### src/rtl/bnn_pkg.sv
// -----------------------------------------------------------------------------
// bnn_pkg
// Shared definitions for the BNN layer sequencer:
//   - top-level FSM state encodings (the sequencer decodes these to start layers)
//   - layer geometry (neurons per layer, weight words per neuron)
//   - weight-memory layer base addresses, fixed at elaboration time
//   - internal sequencer state enum
//   - helper functions mapping a layer id to its base address / loop bounds
// -----------------------------------------------------------------------------
package bnn_pkg;

    localparam int WORD_W       = 32;   // bits per weight word / accumulate step
    localparam int ADDR_W       = 12;   // weight memory address width

    localparam int L1_NEURONS   = 128;
    localparam int L1_WORDS     = 25;   // 784 input pixels packed into 32-bit words
    localparam int L2_NEURONS   = 64;
    localparam int L2_WORDS     = 4;
    localparam int L3_NEURONS   = 10;
    localparam int L3_WORDS     = 2;

    localparam int WORD_IDX_W   = 5;    // holds L1_WORDS-1
    localparam int NEURON_IDX_W = 7;    // holds L1_NEURONS-1

    // Weights are stored layer after layer, neuron-major, so each layer's
    // region starts right after the previous one.
    localparam int L1_BASE = 0;
    localparam int L2_BASE = L1_BASE + L1_NEURONS * L1_WORDS;
    localparam int L3_BASE = L2_BASE + L2_NEURONS * L2_WORDS;

    // Top-level FSM states, shared with the top FSM.
    typedef enum logic [2:0] {
        TOP_IDLE = 3'b000,
        TOP_LOAD = 3'b001,
        TOP_L1   = 3'b010,
        TOP_L2   = 3'b011,
        TOP_L3   = 3'b100
    } top_state_e;

    // Sequencer-internal states.
    typedef enum logic [2:0] {
        S_IDLE   = 3'd0,
        S_REQ    = 3'd1,
        S_ACC    = 3'd2,
        S_COMMIT = 3'd3,
        S_DONE   = 3'd4,
        S_WAIT   = 3'd5
    } seq_state_e;

    function automatic logic is_layer_state(input logic [2:0] s);
        return (s == TOP_L1) || (s == TOP_L2) || (s == TOP_L3);
    endfunction

    function automatic logic [ADDR_W-1:0] layer_base(input logic [2:0] layer);
        case (layer)
            TOP_L2:  return ADDR_W'(L2_BASE);
            TOP_L3:  return ADDR_W'(L3_BASE);
            default: return ADDR_W'(L1_BASE);
        endcase
    endfunction

    function automatic logic [WORD_IDX_W-1:0] layer_last_word(input logic [2:0] layer);
        case (layer)
            TOP_L2:  return WORD_IDX_W'(L2_WORDS - 1);
            TOP_L3:  return WORD_IDX_W'(L3_WORDS - 1);
            default: return WORD_IDX_W'(L1_WORDS - 1);
        endcase
    endfunction

    function automatic logic [NEURON_IDX_W-1:0] layer_last_neuron(input logic [2:0] layer);
        case (layer)
            TOP_L2:  return NEURON_IDX_W'(L2_NEURONS - 1);
            TOP_L3:  return NEURON_IDX_W'(L3_NEURONS - 1);
            default: return NEURON_IDX_W'(L1_NEURONS - 1);
        endcase
    endfunction

endpackage

### src/rtl/bnn_loop_ctr.sv
// -----------------------------------------------------------------------------
// bnn_loop_ctr
// Nested word/neuron loop counter for the layer sequencer. Loaded with the
// last word index and last neuron index of a layer, then stepped by the
// sequencer. Flags report when the current indices hit those bounds.
//
// Ports:
//   clk, rst_n       clock, asynchronous active-low reset
//   i_load           restart both counters at 0 and capture new bounds
//   i_last_word      last word index of the layer being loaded
//   i_last_neuron    last neuron index of the layer being loaded
//   i_word_inc       advance to next word of the current neuron
//   i_neuron_inc     advance to next neuron (word index returns to 0)
//   o_word_idx       current word index
//   o_neuron_idx     current neuron index
//   o_last_word      current word is the last one of the neuron
//   o_last_neuron    current neuron is the last one of the layer
// -----------------------------------------------------------------------------
module bnn_loop_ctr
    import bnn_pkg::*;
(
    input  logic                    clk,
    input  logic                    rst_n,
    input  logic                    i_load,
    input  logic [WORD_IDX_W-1:0]   i_last_word,
    input  logic [NEURON_IDX_W-1:0] i_last_neuron,
    input  logic                    i_word_inc,
    input  logic                    i_neuron_inc,
    output logic [WORD_IDX_W-1:0]   o_word_idx,
    output logic [NEURON_IDX_W-1:0] o_neuron_idx,
    output logic                    o_last_word,
    output logic                    o_last_neuron
);

    logic [WORD_IDX_W-1:0]   r_word_idx;
    logic [NEURON_IDX_W-1:0] r_neuron_idx;
    logic [WORD_IDX_W-1:0]   r_last_word;
    logic [NEURON_IDX_W-1:0] r_last_neuron;

    // Neuron step takes priority over word step: moving to a new neuron
    // always restarts its word loop.
    always_ff @(posedge clk or negedge rst_n) begin
        if (!rst_n) begin
            r_word_idx    <= '0;
            r_neuron_idx  <= '0;
            r_last_word   <= '0;
            r_last_neuron <= '0;
        end else if (i_load) begin
            r_word_idx    <= '0;
            r_neuron_idx  <= '0;
            r_last_word   <= i_last_word;
            r_last_neuron <= i_last_neuron;
        end else if (i_neuron_inc) begin
            r_word_idx    <= '0;
            r_neuron_idx  <= r_neuron_idx + NEURON_IDX_W'(1);
        end else if (i_word_inc) begin
            r_word_idx    <= r_word_idx + WORD_IDX_W'(1);
        end
    end

    assign o_word_idx    = r_word_idx;
    assign o_neuron_idx  = r_neuron_idx;
    assign o_last_word   = (r_word_idx == r_last_word);
    assign o_last_neuron = (r_neuron_idx == r_last_neuron);

endmodule

### src/rtl/bnn_layer_sequencer.sv
// -----------------------------------------------------------------------------
// bnn_layer_sequencer
// Sequences the XNOR-popcount datapath through one BNN layer each time the
// top-level FSM enters LAYER_1/2/3. For every output neuron it fetches each
// weight word over a req/valid handshake, pulses the accumulator, then
// commits the neuron's output bit. A one-cycle done pulse per layer advances
// the top-level FSM.
//
// Optional feature macro: BNN_SEQ_PERF_EN adds o_perf_stall_cnt, counting
// cycles where a fetch request waits on memory (cleared at layer start,
// saturating).
//
// Ports:
//   clk               clock
//   rst_n             asynchronous active-low reset
//   i_state           top FSM state (000 IDLE, 001 LOAD, 010 L1, 011 L2, 100 L3)
//   o_w_req           weight fetch request, held until accepted
//   o_w_addr          weight word address, stable while o_w_req is high
//   i_w_valid         memory returns word; handshake on o_w_req && i_w_valid
//   o_mac_en          one-cycle pulse: accumulate popcount of returned word
//   o_mac_first       with o_mac_en: word 0 of the neuron (load, not add)
//   o_neuron_commit   one-cycle pulse: threshold accumulator, write bit
//   o_out_idx         current output neuron index
//   o_layer_1_done    one-cycle pulse when layer 1 completes
//   o_layer_2_done    one-cycle pulse when layer 2 completes
//   o_layer_3_done    one-cycle pulse when layer 3 completes
//   o_perf_stall_cnt  (BNN_SEQ_PERF_EN only) request-stall cycle count
// -----------------------------------------------------------------------------
module bnn_layer_sequencer
    import bnn_pkg::*;
(
    input  logic                    clk,
    input  logic                    rst_n,
    input  logic [2:0]              i_state,
    output logic                    o_w_req,
    output logic [ADDR_W-1:0]       o_w_addr,
    input  logic                    i_w_valid,
    output logic                    o_mac_en,
    output logic                    o_mac_first,
    output logic                    o_neuron_commit,
    output logic [NEURON_IDX_W-1:0] o_out_idx,
`ifdef BNN_SEQ_PERF_EN
    output logic [31:0]             o_perf_stall_cnt,
`endif
    output logic                    o_layer_1_done,
    output logic                    o_layer_2_done,
    output logic                    o_layer_3_done
);

    seq_state_e r_state;
    seq_state_e w_state_next;

    logic [2:0]              r_layer;
    logic [ADDR_W-1:0]       r_w_addr;

    logic                    w_start;
    logic                    w_abort;
    logic                    w_addr_inc;
    logic                    w_word_inc;
    logic                    w_neuron_inc;

    logic [WORD_IDX_W-1:0]   w_word_idx;
    logic [NEURON_IDX_W-1:0] w_neuron_idx;
    logic                    w_last_word;
    logic                    w_last_neuron;
    logic [2:0]              w_done_vec;

    // The top FSM leaving the latched layer cancels the run. In S_WAIT the
    // same condition is what releases the sequencer for the next layer.
    assign w_abort = (i_state != r_layer);

    // ---------------------------------------------------------------------
    // Loop counters
    // ---------------------------------------------------------------------
    bnn_loop_ctr u_loop_ctr (
        .clk           (clk),
        .rst_n         (rst_n),
        .i_load        (w_start),
        .i_last_word   (layer_last_word(i_state)),
        .i_last_neuron (layer_last_neuron(i_state)),
        .i_word_inc    (w_word_inc),
        .i_neuron_inc  (w_neuron_inc),
        .o_word_idx    (w_word_idx),
        .o_neuron_idx  (w_neuron_idx),
        .o_last_word   (w_last_word),
        .o_last_neuron (w_last_neuron)
    );

    // ---------------------------------------------------------------------
    // State register
    // ---------------------------------------------------------------------
    always_ff @(posedge clk or negedge rst_n) begin
        if (!rst_n) begin
            r_state <= S_IDLE;
        end else begin
            r_state <= w_state_next;
        end
    end

    // ---------------------------------------------------------------------
    // Latched layer and running weight address. Weights are laid out
    // neuron-major and contiguous per layer, so a simple increment after each
    // consumed word walks the whole layer.
    // ---------------------------------------------------------------------
    always_ff @(posedge clk or negedge rst_n) begin
        if (!rst_n) begin
            r_layer  <= TOP_IDLE;
            r_w_addr <= '0;
        end else if (w_start) begin
            r_layer  <= i_state;
            r_w_addr <= layer_base(i_state);
        end else if (w_addr_inc) begin
            r_w_addr <= r_w_addr + ADDR_W'(1);
        end
    end

    assign o_w_addr  = r_w_addr;
    assign o_out_idx = w_neuron_idx;

    // ---------------------------------------------------------------------
    // Next-state and control decode
    // ---------------------------------------------------------------------
    always_comb begin
        w_state_next    = r_state;
        w_start         = 1'b0;
        w_addr_inc      = 1'b0;
        w_word_inc      = 1'b0;
        w_neuron_inc    = 1'b0;
        o_w_req         = 1'b0;
        o_mac_en        = 1'b0;
        o_mac_first     = 1'b0;
        o_neuron_commit = 1'b0;

        case (r_state)
            S_IDLE: begin
                if (is_layer_state(i_state)) begin
                    w_start      = 1'b1;
                    w_state_next = S_REQ;
                end
            end

            S_REQ: begin
                o_w_req = 1'b1;
                // Abort wins over a coincident handshake: the word is dropped.
                if (w_abort) begin
                    w_state_next = S_IDLE;
                end else if (i_w_valid) begin
                    w_state_next = S_ACC;
                end
            end

            S_ACC: begin
                o_mac_en    = 1'b1;
                o_mac_first = (w_word_idx == '0);
                if (w_abort) begin
                    w_state_next = S_IDLE;
                end else if (!w_last_word) begin
                    w_word_inc   = 1'b1;
                    w_addr_inc   = 1'b1;
                    w_state_next = S_REQ;
                end else begin
                    w_state_next = S_COMMIT;
                end
            end

            S_COMMIT: begin
                o_neuron_commit = 1'b1;
                if (w_abort) begin
                    w_state_next = S_IDLE;
                end else if (!w_last_neuron) begin
                    w_neuron_inc = 1'b1;
                    w_addr_inc   = 1'b1;
                    w_state_next = S_REQ;
                end else begin
                    w_state_next = S_DONE;
                end
            end

            S_DONE: begin
                w_state_next = S_WAIT;
            end

            S_WAIT: begin
                // Holding here until the top FSM moves on stops a layer from
                // being re-run while its state is still asserted.
                if (w_abort) begin
                    w_state_next = S_IDLE;
                end
            end

            default: begin
                w_state_next = S_IDLE;
            end
        endcase
    end

    // ---------------------------------------------------------------------
    // Per-layer done pulses. Layer ids L1..L3 are consecutive encodings.
    // ---------------------------------------------------------------------
    for (genvar gi = 0; gi < 3; gi++) begin : g_done
        localparam logic [2:0] LAYER_ID = 3'(int'(TOP_L1) + gi);
        assign w_done_vec[gi] = (r_state == S_DONE) && (r_layer == LAYER_ID);
    end

    assign o_layer_1_done = w_done_vec[0];
    assign o_layer_2_done = w_done_vec[1];
    assign o_layer_3_done = w_done_vec[2];

`ifdef BNN_SEQ_PERF_EN
    // ---------------------------------------------------------------------
    // Memory stall counter: cycles spent requesting without a returned word.
    // ---------------------------------------------------------------------
    logic [31:0] r_perf_stall_cnt;

    always_ff @(posedge clk or negedge rst_n) begin
        if (!rst_n) begin
            r_perf_stall_cnt <= '0;
        end else if (w_start) begin
            r_perf_stall_cnt <= '0;
        end else if (o_w_req && !i_w_valid && (r_perf_stall_cnt != '1)) begin
            r_perf_stall_cnt <= r_perf_stall_cnt + 32'd1;
        end
    end

    assign o_perf_stall_cnt = r_perf_stall_cnt;
`endif

endmodule

### config.mk
export PLATFORM = asap7
export DESIGN_NAME = bnn_layer_sequencer
export DESIGN_NICKNAME = d
export VERILOG_FILES = /design/src/rtl/bnn_pkg.sv /design/src/rtl/bnn_loop_ctr.sv /design/src/rtl/bnn_layer_sequencer.sv
export SDC_FILE = /design/constraint.sdc
export NUM_CORES = 1
export LEC_CHECK = 0
export BUFFER_PORTS_ARGS = -buffer_cell BUFx2_ASAP7_75t_R
export CORE_MARGIN = 1
export CORE_UTILIZATION = 40
export CORNER = TC
export CTS_BUF_LIST = BUFx8_ASAP7_75t_R
export DETAILED_ROUTE_END_ITERATION = 7
export HOLD_SLACK_MARGIN = 6.0
export MAX_ROUTING_LAYER = M5
export PLACE_DENSITY = 0.66
export REMOVE_ABC_BUFFERS = 1
export SYNTH_ARGS = -nofsm -noshare
export SYNTH_HDL_FRONTEND = slang
export SYNTH_SLANG_ARGS = --single-unit
### constraint.sdc
# times in ps, capacitances in fF
create_clock -name clk -period 450 [get_ports clk]
set_input_delay 22.5 -clock clk [delete_from_list [all_inputs] [get_ports clk]]
set_output_delay 22.5 -clock clk [all_outputs]
set_load 0.5 [all_outputs]
# Word level (Yosys, flattened, before mapping)

Index checks and enable logic that the tools add are counted.
Widths: inputs -> output; s select.

Reductions and logical operators: 11
Muxes and demuxes: 32
Eq/ne operators: 17
$add $sub $neg: 3

Operators with widths:

| operator              | count |
|---|---|
| $mux 12               | 2 |
| $pmux 12 s2           | 1 |
| $eq 3x2->1 const B    | 6 |
| $mux 3                | 6 |
| $pmux 3 s6            | 1 |
| $mux 5                | 3 |
| $mux 7                | 2 |
| $pmux 7 s2            | 1 |
| $add 12x1->12 const B | 1 |
| $eq 3x3->1 const B    | 4 |
| $mux 1                | 12 |
| $pmux 5 s2            | 1 |
| $add 7x1->7 const B   | 1 |
| $eq 7x7->1            | 1 |
| $add 5x1->5 const B   | 1 |
| $eq 5x5->1            | 1 |
| $logic_not 5->1       | 1 |
| $mux 2                | 2 |
| $ne 2x2->1 const B    | 2 |
| $reduce_bool 2->1     | 2 |
| $eq 3x1->1 const B    | 1 |
| $logic_and 1x1->1     | 3 |
| $logic_not 3->1       | 1 |
| $ne 3x3->1            | 1 |
| other kinds (5)       | 6 |

Word-level logic and storage cells: 70
Bits in registers: 42
Bits of input ports: 6

# Longest topological paths before layout

Gate-level depths: netlist of the first run.

Word-level depth: 7
Gate-level depth with buffers: 8

# Modules after synthesis

From an unflattened synthesis of the first run, not the netlist that was laid out.

Cells, all modules: 251
Area total of the unflattened synthesis: 35.284 um^2

Modules (own cells, without submodules):

| module              | cells each | sequential area each (um^2) | instances | area each (um^2) |
|---|---|---|---|---|
| bnn_loop_ctr        | 115        | 9.098                       | 1         | 17.875 |
| bnn_layer_sequencer | 136        | 6.823                       | 1         | 17.409 |

# Worst setup path after synthesis of the first run

No wires, ideal clock.

Kind: register -> register
Start: reg r_w_addr[3], in the netlist o_w_addr[3]
End: reg r_w_addr[11], in the netlist o_w_addr[11]
Path slack: 143.5 ps
Data required time: 431.3 ps
Buffers on the path: 0
Data arrival time: 287.7 ps
Period minus slack after synthesis: 306.5 ps
Cell stages (with the launch flop): 7
Path through: DFFASRHQNx1 OR5x1 OR4x1 OR4x1 OR3x1 AOI21x1 AO21x2

Longest elaborated chain between the ends: 3

RTL lines:

| element                | RTL line                   | source |
|---|---|---|
| from (decl)            | bnn_layer_sequencer.sv:54  | `logic [ADDR_W-1:0] r_w_addr;` |
| from (signal assigned) | bnn_layer_sequencer.sv:111 | `r_w_addr <= layer_base(i_state);` |
| from (signal assigned) | bnn_layer_sequencer.sv:113 | `r_w_addr <= r_w_addr + ADDR_W'(1);` |
| $add 12x1->12          | bnn_layer_sequencer.sv:113 |  |
| $mux 12                | bnn_layer_sequencer.sv:112 | `end else if (w_addr_inc) begin` |
| $mux 12                | bnn_layer_sequencer.sv:109 | `end else if (w_start) begin` |

No other way between the ends. The select of a mux whose other input is x is not followed.
A chain may end at the register's enable or synchronous reset.

# Worst setup path after layout of the first run

Start: reg u_loop_ctr.r_neuron_idx[4], in the netlist u_loop_ctr.o_neuron_idx[4]
End: reg r_w_addr[3], in the netlist o_w_addr[3]

Longest elaborated chain between the ends: 5

RTL lines:

| element                     | RTL line                   | source |
|---|---|---|
| from (decl)                 | bnn_loop_ctr.sv:36         | `logic [NEURON_IDX_W-1:0] r_neuron_idx;` |
| from (signal assigned)      | bnn_loop_ctr.sv:55         | `r_neuron_idx <= r_neuron_idx + NEURON_IDX_W'(1);` |
| $eq 7x7->1                  | bnn_loop_ctr.sv:64         | `assign o_last_neuron = (r_neuron_idx == r_last_neuron);` |
| $mux 1                      | bnn_layer_sequencer.sv:170 | `end else if (!w_last_neuron) begin` |
| $mux 1                      | bnn_layer_sequencer.sv:168 | `if (w_abort) begin` |
| $pmux 1 s2                  | bnn_layer_sequencer.sv:134 | `case (r_state)` |
| $reduce_bool 2->1 (no line) | --                         |  |

No other way between the ends.

==> results of run 1 <==
-- registers in the layout, summed over array words and instances (netlist names) --
signal                    flops
u_loop_ctr.r_last_neuron      2
r_layer                       3
u_loop_ctr.r_last_word        3
r_state                       3
u_loop_ctr.o_word_idx         5
u_loop_ctr.o_neuron_idx       7
o_w_addr                     12
-- how the worst max path moves through the flow --
stage | cells past startpoint | startpoint | endpoint
finish | 6 | u_loop_ctr.o_neuron_idx[4] | o_w_addr[3]
global route | 6 | u_loop_ctr.o_neuron_idx[4] | o_w_addr[3]
CTS | 6 | u_loop_ctr.o_neuron_idx[4] | o_w_addr[3]
detailed placement | 6 | u_loop_ctr.o_neuron_idx[4] | o_w_addr[3]
global placement | 6 | u_loop_ctr.o_neuron_idx[4] | o_w_addr[3]
floorplan | 6 | r_state[1] | o_w_addr[3]
-- cells in the mapped netlist (all sizes together), types with 2 or more instances --
library cell,number
XNOR2,16
OR3,13
AO21,18
OA21,4
AND4,5
NOR3,4
OAI21,5
AND2,14
AOI21,5
NAND2,11
DFFASRHQN,35
INV,33
OR5,3
BUF,8
AOI211,3
AND3,19
OR4,5
NOR2,5
OA211,2
OR2,4
-- critical path: stages (launching register included) --
cell and delay, ps:
DFFASRHQNx1 84, AND5x1 50, AO21x1 21, AO211x2 56, AND3x1 73, OR3x1 31
AND3x1 24
-- power by group through the flow --
| stage | Combinational (mW) | Sequential (mW) | Clock [mW] |
|---|---|---|---|
| final | 0.0946 | 0.110 | 0.0702 |
| after global routing | 0.0999 | 0.111 | 0.0739 |
| after CTS | 0.0951 | 0.110 | 0.0715 |
| after detailed placement | 0.0945 | 0.112 | 0 |
| after global placement | 0.0939 | 0.112 | 0 |
| after floorplan | 0.0755 | 0.109 | 0 |
-- stage by stage --
| stage | area (um2) | std cells | setup WS, ps | power (mW) | util, % |
|---|---|---|---|---|---|
| floorplan | 31.36 | 244 | 90.62 | 0.1846 | - |
| global placement | 35.58 | 340 | 99.23 | 0.2056 | 47.36 |
| detailed placement | 35.58 | 340 | 91.68 | 0.2062 | 47.36 |
| CTS | 36.64 | 348 | 90.89 | 0.2768 | 48.78 |
| global route | 36.64 | 348 | 80.48 | 0.2853 | 48.78 |
| finish | 36.64 | 348 | 90.92 | 0.2751 | 48.78 |
-- layout by cell type (no fill, tap or decap), drive strengths merged --
master,instances
AO211,1
NOR2,5
AND2,14
OR2,4
AO21,18
AND5,1
AOI211,3
NOR3,4
BUF,38
NAND2,11
OAI21,5
OR3,13
DFFASRHQN,35
OA211,2
INV,35
AOI21,5
XNOR2,16
AO33,1
OR4,5
OR5,3
OA21,4
XOR2,1
TIEHI,35
AND4,5
AO32,1
AND3,19
-- area by class of cell --
cell class / count / area [um2] / area share, %
multi-input combinational: 141 / 15.12 / 41.27
sequential: 35 / 13.27 / 36.21
timing repair buffer: 33 / 2.420 / 6.606
tap: 64 / 1.866 / 5.094
tie: 35 / 1.531 / 4.178
inverter: 33 / 1.443 / 3.940
clock buffer: 5 / 0.8748 / 2.388
clock inverter: 2 / 0.1166 / 0.3183
-- cell families after synthesis --
family | share of synthesized area, %
simple gates | 25.86
buf+inv | 7.143
compound gates | 14.43
flops | 43.33
xor+xnor | 9.095
other cells | 0.1429
-- per-layer routing --
layer,global-route usage (%),vias up
M2,13.57,1196
M6,-,0
M5,2.534,0
M7,-,-
M4,1.793,22
M3,11.55,85
M1,-,820
==> run_results.csv, run 1 <==
group,metric,value,unit
worst_setup_path,r2r_slack,91,ps
placed_design,numPortBuffers,31,
global_routing,grt_pass1_vias,1952,
timing,clock.fmax,2785,MHz
timing,slew_violations,0,
cells_and_area,insertedDiodeCount,0,
pwr,internal-power,0.1750,mW
pwr,fraction_of_power_consumed_by_the_clock_network,25.5,%
route,drc,0,
pwr,leakagePower,26.60,nW
clocking,cts-buffers-inserted,5,
floorplanning,floorplan.die_area,115.5,um2
timing,worst_slew_margin_rel,49.61,%
yosys,synthesis.area,30.62,um2
route,routed_via_density,6.101,
yosys,count_of_cell_types_in_the_netlist,32,
floorplanning,fp.dieH,10.75,um
route,route.antenna.remaining_nets,0,
route,drt_wl_total,540,um
timing,max_slew.worst_pin.slew,161.2,ps
timing,hold_slack,14.46,ps
global_routing,grt_start_max_net_pins,36,
clocking,clock_tree_from_tritoncts,"done",
floorplanning,core-area,75.12,um2
route,m3WireLength,259,um
timing,setup_viol,0,
worst_setup_path,worst-setup-path-type,"flop to flop",
clocking,worstSkewPairLatency,47,ps
cells_and_area,synth_to_layout_area_growth,19.67,%
route,vias,2123,
route,dr.max_layer_used,"M5",
pwr,power_switching,0.1001,mW
timing,finalWorstPathRequiredPeriod,359.1,ps
worst_setup_path,crit_path_end_kind,"flop",
yosys,yosysWarnings,1,
route,wl_per_cell,1.552,um
cells_and_area,fillers,407,
global_routing,grt_overflow,0,
worst_setup_path,regToRegStartpoint,"u_loop_ctr.o_neuron_idx[4]",
timing,grt_setup_unrepaired,"no",
clocking,cts_post_setup_buffers_inserted,0,
worst_setup_path,critical_path_required,479,ps
worst_setup_path,critical_path_arrival,388,ps
floorplanning,die_w,10.75,um
worst_setup_path,setup.worst_path.start_class,"flop",
pwr,areal_power_density_over_the_cells,7507,nW/um2
pwr,power_frac_seq,40.1,%
worst_setup_path,r2r-end,"o_w_addr[3]",
yosys,synth.largest_area_cell,"DFFASRHQNx1",
outcome,outcome,"complete, no violations",
placed_design,dp.final_hpwl,391.4,um
clocking,cts-root-buf,"BUFx8",
placed_design,place.gp.congestion,0.5508,
floorplanning,io_pins,32,
clocking,tritoncts_num_sinks,35,
clocking,max-clock-path-buffers,2,
yosys,post_synth_main_area_contributors,"DFFASRHQNx1 (43%), XNOR2x2 (6.3%), AND3x1 (5.4%)",
yosys,synth_cells,218,
clocking,ctsResizeCount,0,
pwr,logic_pwr_share,34.4,%
yosys,synth.ff_latch_count,35,
timing,post-route-period-util,79.80,%
floorplanning,initial_utilization,40.76,%
clocking,cts.reportedPaths.clkPinSlew,15,ps
clocking,htree_num_levels,2,
global_routing,grt_pass1_wl,882,um
min_path,hold_class,"input port to asynchronous set/reset pin",
global_routing,grt_use_total,7.810,%
floorplanning,fp-row-count,32,
yosys,ys_async_sr_fraction,100.0,%
cells_and_area,drive_above_1_share,28.17,%
clocking,postCtsHoldBufs,1,
timing,setup_tns,0,ps
worst_setup_path,logic_depth_of_the_worst_register_to_register_path,6,
route,number_of_detailed_routing_iterations_run_before_antenna_repair,3,
timing,setup_skew_after_layout,2.302,ps
flow_run,max-cap-violations,0,
yosys,synth_seq_area_share,43.33,%
yosys,most_instantiated_flip_flop_cell_in_the_synthesis_netlist,"DFFASRHQNx1",
pwr,power_switching_share,36.38,%
route,drt_iter0_drc,50,
worst_setup_path,cp_max_fo,16,
pwr,vdd_drop_max,1.607,mV
yosys,syn_avg_cell_area,0.1404,um2
route,routedLengthm2,222,um
cells_and_area,nNetsFinal,290,
route,wl_m4,32,um
yosys,synth_largest_type_area_fraction,43.33,%
timing,final-hold-violation-count,0,
Note: power is estimated with default switching activity, not from simulation.
==> run 2: changes to the inputs <==
- ABC_AREA: not set -> 1
- PLACE_DENSITY: 0.66 -> 0.65
- clock period: 450 -> 360 ps (I/O delays scaled with it)
==> run 2 against run 1 <==
Synthesized cell count rose by 30%. Count of clock-buffer cells in the layout grew 2. Flip-flop and latch count stayed put. Maximum frequency increased by 17%. Critical path type unchanged. Power grew 78%. Utilization shrank 0.64 points. Synthesized area up 23%. First-iteration DRC count is 36% higher. Highest routed layer unchanged. Cell area rose by 20%. Final cell count is 22% higher. Global-route usage grew 0.36 points. Via count grew 19%.
==> run_results.csv, run 2 <==
group,metric,value,unit
outcome,outcome,"complete, no violations",
route,wl_per_cell,1.583,um
route,routed_via_density,5.943,
worst_setup_path,timing.critical_path.max_delay_family,"compound AO/OA/AOI/OAI gates",
floorplanning,fp-row-count,35,
worst_setup_path,cp_cell_sequence,"AND3x2, OAI21x1, OAI21x1, NOR2x2, OAI21x1",
yosys,yosysWarnings,1,
floorplanning,initial_utilization,41.20,%
yosys,synth_largest_type_area_fraction,35.26,%
timing,clock.fmax,3259,MHz
timing,final-hold-violation-count,0,
cells_and_area,seq_area,13.27,um2
clocking,clock_tree_from_tritoncts,"done",
pwr,areal_power_density_over_the_cells,11120,nW/um2
clocking,max-clock-path-buffers,2,
global_routing,grt_start_max_net_pins,36,
cells_and_area,nNetsFinal,359,
placed_design,numPortBuffers,31,
clocking,worstSkewPairLatency,48,ps
yosys,synth_cells,284,
cells_and_area,fillers,497,
route,m3WireLength,340,um
yosys,synthMostInstantiatedCell,"INVx1",
worst_setup_path,crit_path_end_kind,"flop",
floorplanning,floorplan.die_area,136.9,um2
timing,slew_violations,0,
global_routing,grt_use_total,8.168,%
floorplanning,die_w,11.70,um
cells_and_area,multiInputGateArea,20.86,um2
timing,setup_skew_after_layout,2.506,ps
yosys,ys_top_cells_by_count,"INVx1 (37), DFFASRHQNx1 (35), NOR2x1 (34), NAND2x1 (27), OAI21x1 (22)",
worst_setup_path,cp_max_fo,14,
global_routing,grt_overflow,0,
timing,setup_viol,0,
global_routing,grt_pass1_vias,2385,
clocking,htree_num_levels,2,
route,drt_wl_total,671,um
yosys,post_synth_main_area_contributors,"DFFASRHQNx1 (35%), NOR2x1 (7.9%), NAND3x1 (6.8%)",
cells_and_area,insertedDiodeCount,0,
yosys,synth_seq_area_share,35.26,%
route,routedLengthm2,271,um
timing,post-route-period-util,85.22,%
route,number_of_detailed_routing_iterations_run_before_antenna_repair,3,
floorplanning,fp.dieH,11.70,um
placed_design,placed_area,42.63,um2
yosys,synth.ff_latch_count,35,
cells_and_area,layout.cells.most_common,"INVx1",
timing,max_slew.worst_pin.slew,165.3,ps
clocking,cts-buffers-inserted,5,
yosys,most_instantiated_flip_flop_cell_in_the_synthesis_netlist,"DFFASRHQNx1",
worst_setup_path,cp_num_buf_inv,0,
worst_setup_path,critPathMaxStageDelay,76,ps
flow_run,max-cap-violations,0,
route,wl_m4,38,um
yosys,synth.largest_area_cell,"DFFASRHQNx1",
cells_and_area,synth_to_layout_area_growth,16.85,%
floorplanning,core-area,91.34,um2
worst_setup_path,critical_path_arrival,334,ps
worst_setup_path,critical_path_required,388,ps
timing,grt_setup_unrepaired,"no",
clocking,cts_post_setup_buffers_inserted,0,
route,vias,2520,
global_routing,grt_pass1_wl,1110,um
cells_and_area,layout_common_cells,"INVx1 (38), DFFASRHQNx1 (35), TIEHIx1 (35)",
placed_design,preCtsSetupSlack,51.23,ps
cells_and_area,postLayoutCellArea,43.97,um2
cells_and_area,number_of_flip_flops_under_the_largest_register_name,12,
clocking,tritoncts_num_sinks,35,
pwr,finalPower,0.4891,mW
pwr,vdd_drop_max,2.625,mV
worst_setup_path,cp_slowest_cell,"DFFASRHQNx1",
timing,finalWorstPathRequiredPeriod,306.8,ps
yosys,count_of_cell_types_in_the_netlist,34,
route,route.antenna.remaining_nets,0,
route,drt_iter0_drc,68,
yosys,synthesis.area,37.63,um2
yosys,syn_avg_cell_area,0.1325,um2
worst_setup_path,setup.worst_path.start_class,"flop",
clocking,cts.reportedPaths.clkPinSlew,15,ps
timing,worst_slew_margin_rel,48.35,%
worst_setup_path,dominant_cell_type_by_count_on_the_critical_path,"OAI21x1",
route,drc,0,
floorplanning,io_pins,32,
timing,setup_slack,53.20,ps
yosys,ys_async_sr_fraction,100.0,%
clocking,cts-root-buf,"BUFx8",
min_path,hold_class,"input port to asynchronous set/reset pin",
timing,setup_tns,0,ps
cells_and_area,drive_above_1_share,25.99,%
pwr,leakagePower,32.68,nW
placed_design,dp.final_hpwl,507.2,um
worst_setup_path,worst-setup-path-type,"flop to flop",
placed_design,place.gp.congestion,0.5857,
timing,hold_slack,12.35,ps
-- run 2: cell count changes after synthesis, sizes merged, moves of 5 or more --
cell / previous run / this run
INV: 33 / 46
AOI21: 5 / 10
OR4: 5 / 0
NAND2: 11 / 29
OAI21: 5 / 22
XOR2: 1 / 7
XNOR2: 16 / 2
NOR2: 5 / 36
NAND3: 0 / 17
AND3: 19 / 8
-- run 2: repair_timing --
item,4_1_cts,5_1_grt
endpoints found under the hold margin,35,0
hold buffers,1,0
gates resized for setup,0,0
-- run 2: worst register-to-register path: cells and delay by family (launching register included) --
family          cells  stage delay (ps)
flops               1               76
simple gates        2               93
compound gates      3              119
-- run 2: power breakdown --
part	internal (mW)	switching (mW)	total (mW)
combinational	0.0986	0.129	0.227
clock	0.0662	0.0411	0.107
sequential	0.125	0.0290	0.154
total	0.290	0.199	0.489
-- run 2: cells by family after synthesis --
family | Yosys count | synth area share (%)
buffers and inverters | 55 | 9.182
xor gates and xnor gates | 9 | 3.874
AOI/OAI and AO/OA | 60 | 17.63
DFF | 35 | 35.26
other | 1 | 0.1162
and+or+nand+nor | 124 | 33.94
-- run 2: layer usage --
layer  up-vias  part of all wire [%]  global-route usage, %
M7           -                     0                      -
M6           0                     0                      -
M5           0                   3.3                  1.613
M4          23                   5.7                  1.617
M3          97                    51                  12.55
M2        1390                    40                  14.75
M1        1010                     -                      -
-- run 2: final cells by class --
class                   instances  share of cell area (%)
multi-input cells             193                   47.45
well taps                      70                   4.642
flip-flops and latches         35                   30.17
repair buffers                 37                   6.300
inverters                      46                   5.073
tie cells                      35                   3.481
clock buffers                   7                   2.785
clock inverters                 1                 0.09947
-- run 2: final timing paths --
path / start / to / slack, ps / cells past startpoint
worst max register to register: r_state[2] / o_w_addr[9] / 53 / 5
min in group clk: i_state[0] / r_layer[0] / 16 / 3
worst min register to register: u_loop_ctr.r_last_word[0] / u_loop_ctr.r_last_word[0] / 63 / 1
worst max-delay path: r_state[2] / o_w_addr[9] / 53 / 5
max in group asynchronous: rst_n / o_w_addr[10] / 312 / 2
worst min-delay path: rst_n / u_loop_ctr.o_neuron_idx[5] / 12 / 2
-- run 2: stage by stage --
| step | util [%] | cells |
|---|---|---|
| CTS | 48.14 | 424 |
| global placement | 46.67 | 415 |
| global route | 48.14 | 424 |
| floorplan | - | 309 |
| finish | 48.14 | 424 |
| detailed placement | 46.67 | 415 |
==> run 3: changes to the inputs <==
--- a/config.mk
+++ b/config.mk
@@ -8,4 +8,5 @@
 export ABC_AREA = 1
 export BUFFER_PORTS_ARGS = -buffer_cell BUFx2_ASAP7_75t_R
+export CAP_MARGIN = 20
 export CORE_MARGIN = 1
 export CORE_UTILIZATION = 40
==> constraint.sdc (replaced) <==
# times in ps, capacitances in fF
create_clock -name clk -period 290 [get_ports clk]
set_input_delay 14.5 -clock clk [delete_from_list [all_inputs] [get_ports clk]]
set_output_delay 14.5 -clock clk [all_outputs]
set_load 5 [all_outputs]
==> run 3 against run 2 <==
Combinational power up 59%. Routed wire length up 2.7%. Utilization up 2.8 points. Largest power group unchanged.
==> run_results.csv, run 3 (synthesis results as in run 2) <==
group,metric,value,unit
route,m3WireLength,348,um
timing,clock.fmax,3592,MHz
floorplanning,initial_utilization,41.20,%
clocking,cts-root-buf,"BUFx8",
min_path,hold_class,"input port to asynchronous set/reset pin",
cells_and_area,synth_to_layout_area_growth,23.60,%
pwr,finalPower,0.6761,mW
timing,final-hold-violation-count,0,
cells_and_area,drive_above_1_share,31.32,%
timing,max_slew.worst_pin.slew,175.0,ps
route,number_of_detailed_routing_iterations_run_before_antenna_repair,4,
floorplanning,die_w,11.70,um
placed_design,dp.final_hpwl,515.9,um
cells_and_area,fillers,511,
clocking,cts-buffers-inserted,5,
route,drt_wl_total,689,um
timing,finalWorstPathRequiredPeriod,278.4,ps
route,route.antenna.remaining_nets,0,
global_routing,grt_overflow,0,
cells_and_area,multiInputGateArea,20.86,um2
pwr,fraction_of_power_consumed_by_the_clock_network,19.4,%
timing,setup_tns,0,ps
floorplanning,floorplan.die_area,136.9,um2
clocking,tritoncts_num_sinks,35,
pwr,power_frac_seq,27.4,%
route,drt_iter0_drc,65,
placed_design,numPortBuffers,31,
floorplanning,fp-row-count,35,
worst_setup_path,cp_max_fo,5,
pwr,power_switching,0.2830,mW
floorplanning,core-area,91.34,um2
clocking,worstSkewPairLatency,47,ps
cells_and_area,number_of_flip_flops_under_the_largest_register_name,12,
pwr,vdd_drop_max,3.663,mV
global_routing,grt_pass1_vias,2502,
timing,worst_slew_margin_rel,45.32,%
clocking,clock_tree_from_tritoncts,"done",
global_routing,grt_use_total,8.133,%
floorplanning,fp.dieH,11.70,um
flow_run,max-cap-violations,0,
route,routed_via_density,5.949,
route,drc,0,
worst_setup_path,worst-setup-path-type,"flop to primary output",
pwr,power_switching_share,41.86,%
placed_design,preCtsSetupSlack,9.014,ps
worst_setup_path,setup.worst_path.start_class,"flop",
clocking,cts.reportedPaths.clkPinSlew,15,ps
pwr,logic_pwr_share,53.3,%
worst_setup_path,critical_path_required,276,ps
cells_and_area,layout.cells.most_common,"INVx1",
floorplanning,io_pins,32,
outcome,outcome,"complete, no violations",
timing,post-route-period-util,96.01,%
worst_setup_path,critical_path_arrival,264,ps
cells_and_area,postLayoutCellArea,46.51,um2
placed_design,place.gp.congestion,0.5718,
cells_and_area,layout_common_cells,"INVx1 (37), DFFASRHQNx1 (35), TIEHIx1 (35)",
pwr,internal-power,0.3930,mW
worst_setup_path,crit_path_end_kind,"primary output",
route,wl_m4,36,um
route,wl_per_cell,1.531,um
cells_and_area,seq_area,13.27,um2
pwr,leakagePower,37.58,nW
timing,slew_violations,0,
route,vias,2677,
timing,setup_slack,11.58,ps
timing,grt_setup_unrepaired,"no",
cells_and_area,insertedDiodeCount,0,
global_routing,grt_start_max_net_pins,36,
global_routing,grt_pass1_wl,1123,um
timing,setup_skew_after_layout,2.278,ps
timing,setup_viol,0,
pwr,areal_power_density_over_the_cells,14540,nW/um2
clocking,max-clock-path-buffers,2,
placed_design,placed_area,44.29,um2
clocking,htree_num_levels,2,
cells_and_area,nNetsFinal,385,
route,routedLengthm2,285,um
[run 3: changes by cell type in the layout (fill, tap and decap cells not counted), sizes merged]
cell / delta
BUF: +26
[run 3: final timing paths]
| check | from | to | slack [ps] | cells after the start |
|---|---|---|---|---|
| min reg2reg | u_loop_ctr.r_last_word[0] | u_loop_ctr.r_last_word[0] | 65 | 1 |
| max in group asynchronous | rst_n | r_state[1] | 238 | 2 |
| max | r_state[0] | o_mac_first | 12 | 5 |
| max reg2reg | r_state[2] | o_w_addr[6] | 14 | 8 |
| min | rst_n | u_loop_ctr.o_neuron_idx[4] | 5 | 2 |
| min in group clk | i_state[0] | u_loop_ctr.r_last_word[1] | 12 | 3 |
[run 3: power by group through the flow]
stage          logic [mW]  registers [mW]  clock network, mW
3_5_place_dp        0.347           0.187                  0
6_report            0.360           0.185              0.131
3_3_place_gp        0.346           0.188                  0
4_1_cts             0.349           0.185              0.133
2_1_floorplan       0.266           0.190                  0
5_1_grt             0.379           0.188              0.138
[run 3: routing by layer]
layer | vias to the layer above | track usage [%] | part of all wire (%)
M6 | 0 | - | 0
M3 | 96 | 12.64 | 51
M4 | 21 | 1.558 | 5.2
M1 | 1061 | - | -
M7 | - | - | 0
M5 | 0 | 1.400 | 2.6
M2 | 1499 | 14.75 | 41
[run 3: through the flow]
step | utilization, % | std cells | hold WS (ps)
2_1_floorplan | - | 309 | -6.663
3_3_place_gp | 48.49 | 432 | 49.43
3_5_place_dp | 48.49 | 432 | 48.50
4_1_cts | 50.17 | 443 | 12.24
5_1_grt | 50.92 | 450 | 13.63
6_report | 50.92 | 450 | 5.351
[run 3: critical path: stages, from the launching register on]
cell         delay, ps
DFFASRHQNx1         72
INVx1               19
OR3x1               41
INVx2               16
AND5x1              41
BUFx3               26
[run 3: timing repair]
| action | CTS | global route |
|---|---|---|
| endpoints found under the setup margin | 1 | 8 |
| setup buffers | 2 | 7 |
| pin swaps | 0 | 2 |
| endpoints found under the hold margin | 35 | 0 |
| hold buffers | 1 | 0 |
| resized for setup | 1 | 1 |
[run 3: cell type report]
type                       count  share of cell area (%)
timing repair buffer          63                   11.38
tie                           35                   3.292
clock inverter                 1                 0.09404
clock buffer                   7                   2.633
inverter                      46                   4.828
tap                           70                   4.389
sequential                    35                   28.53
multi-input combinational    193                   44.86
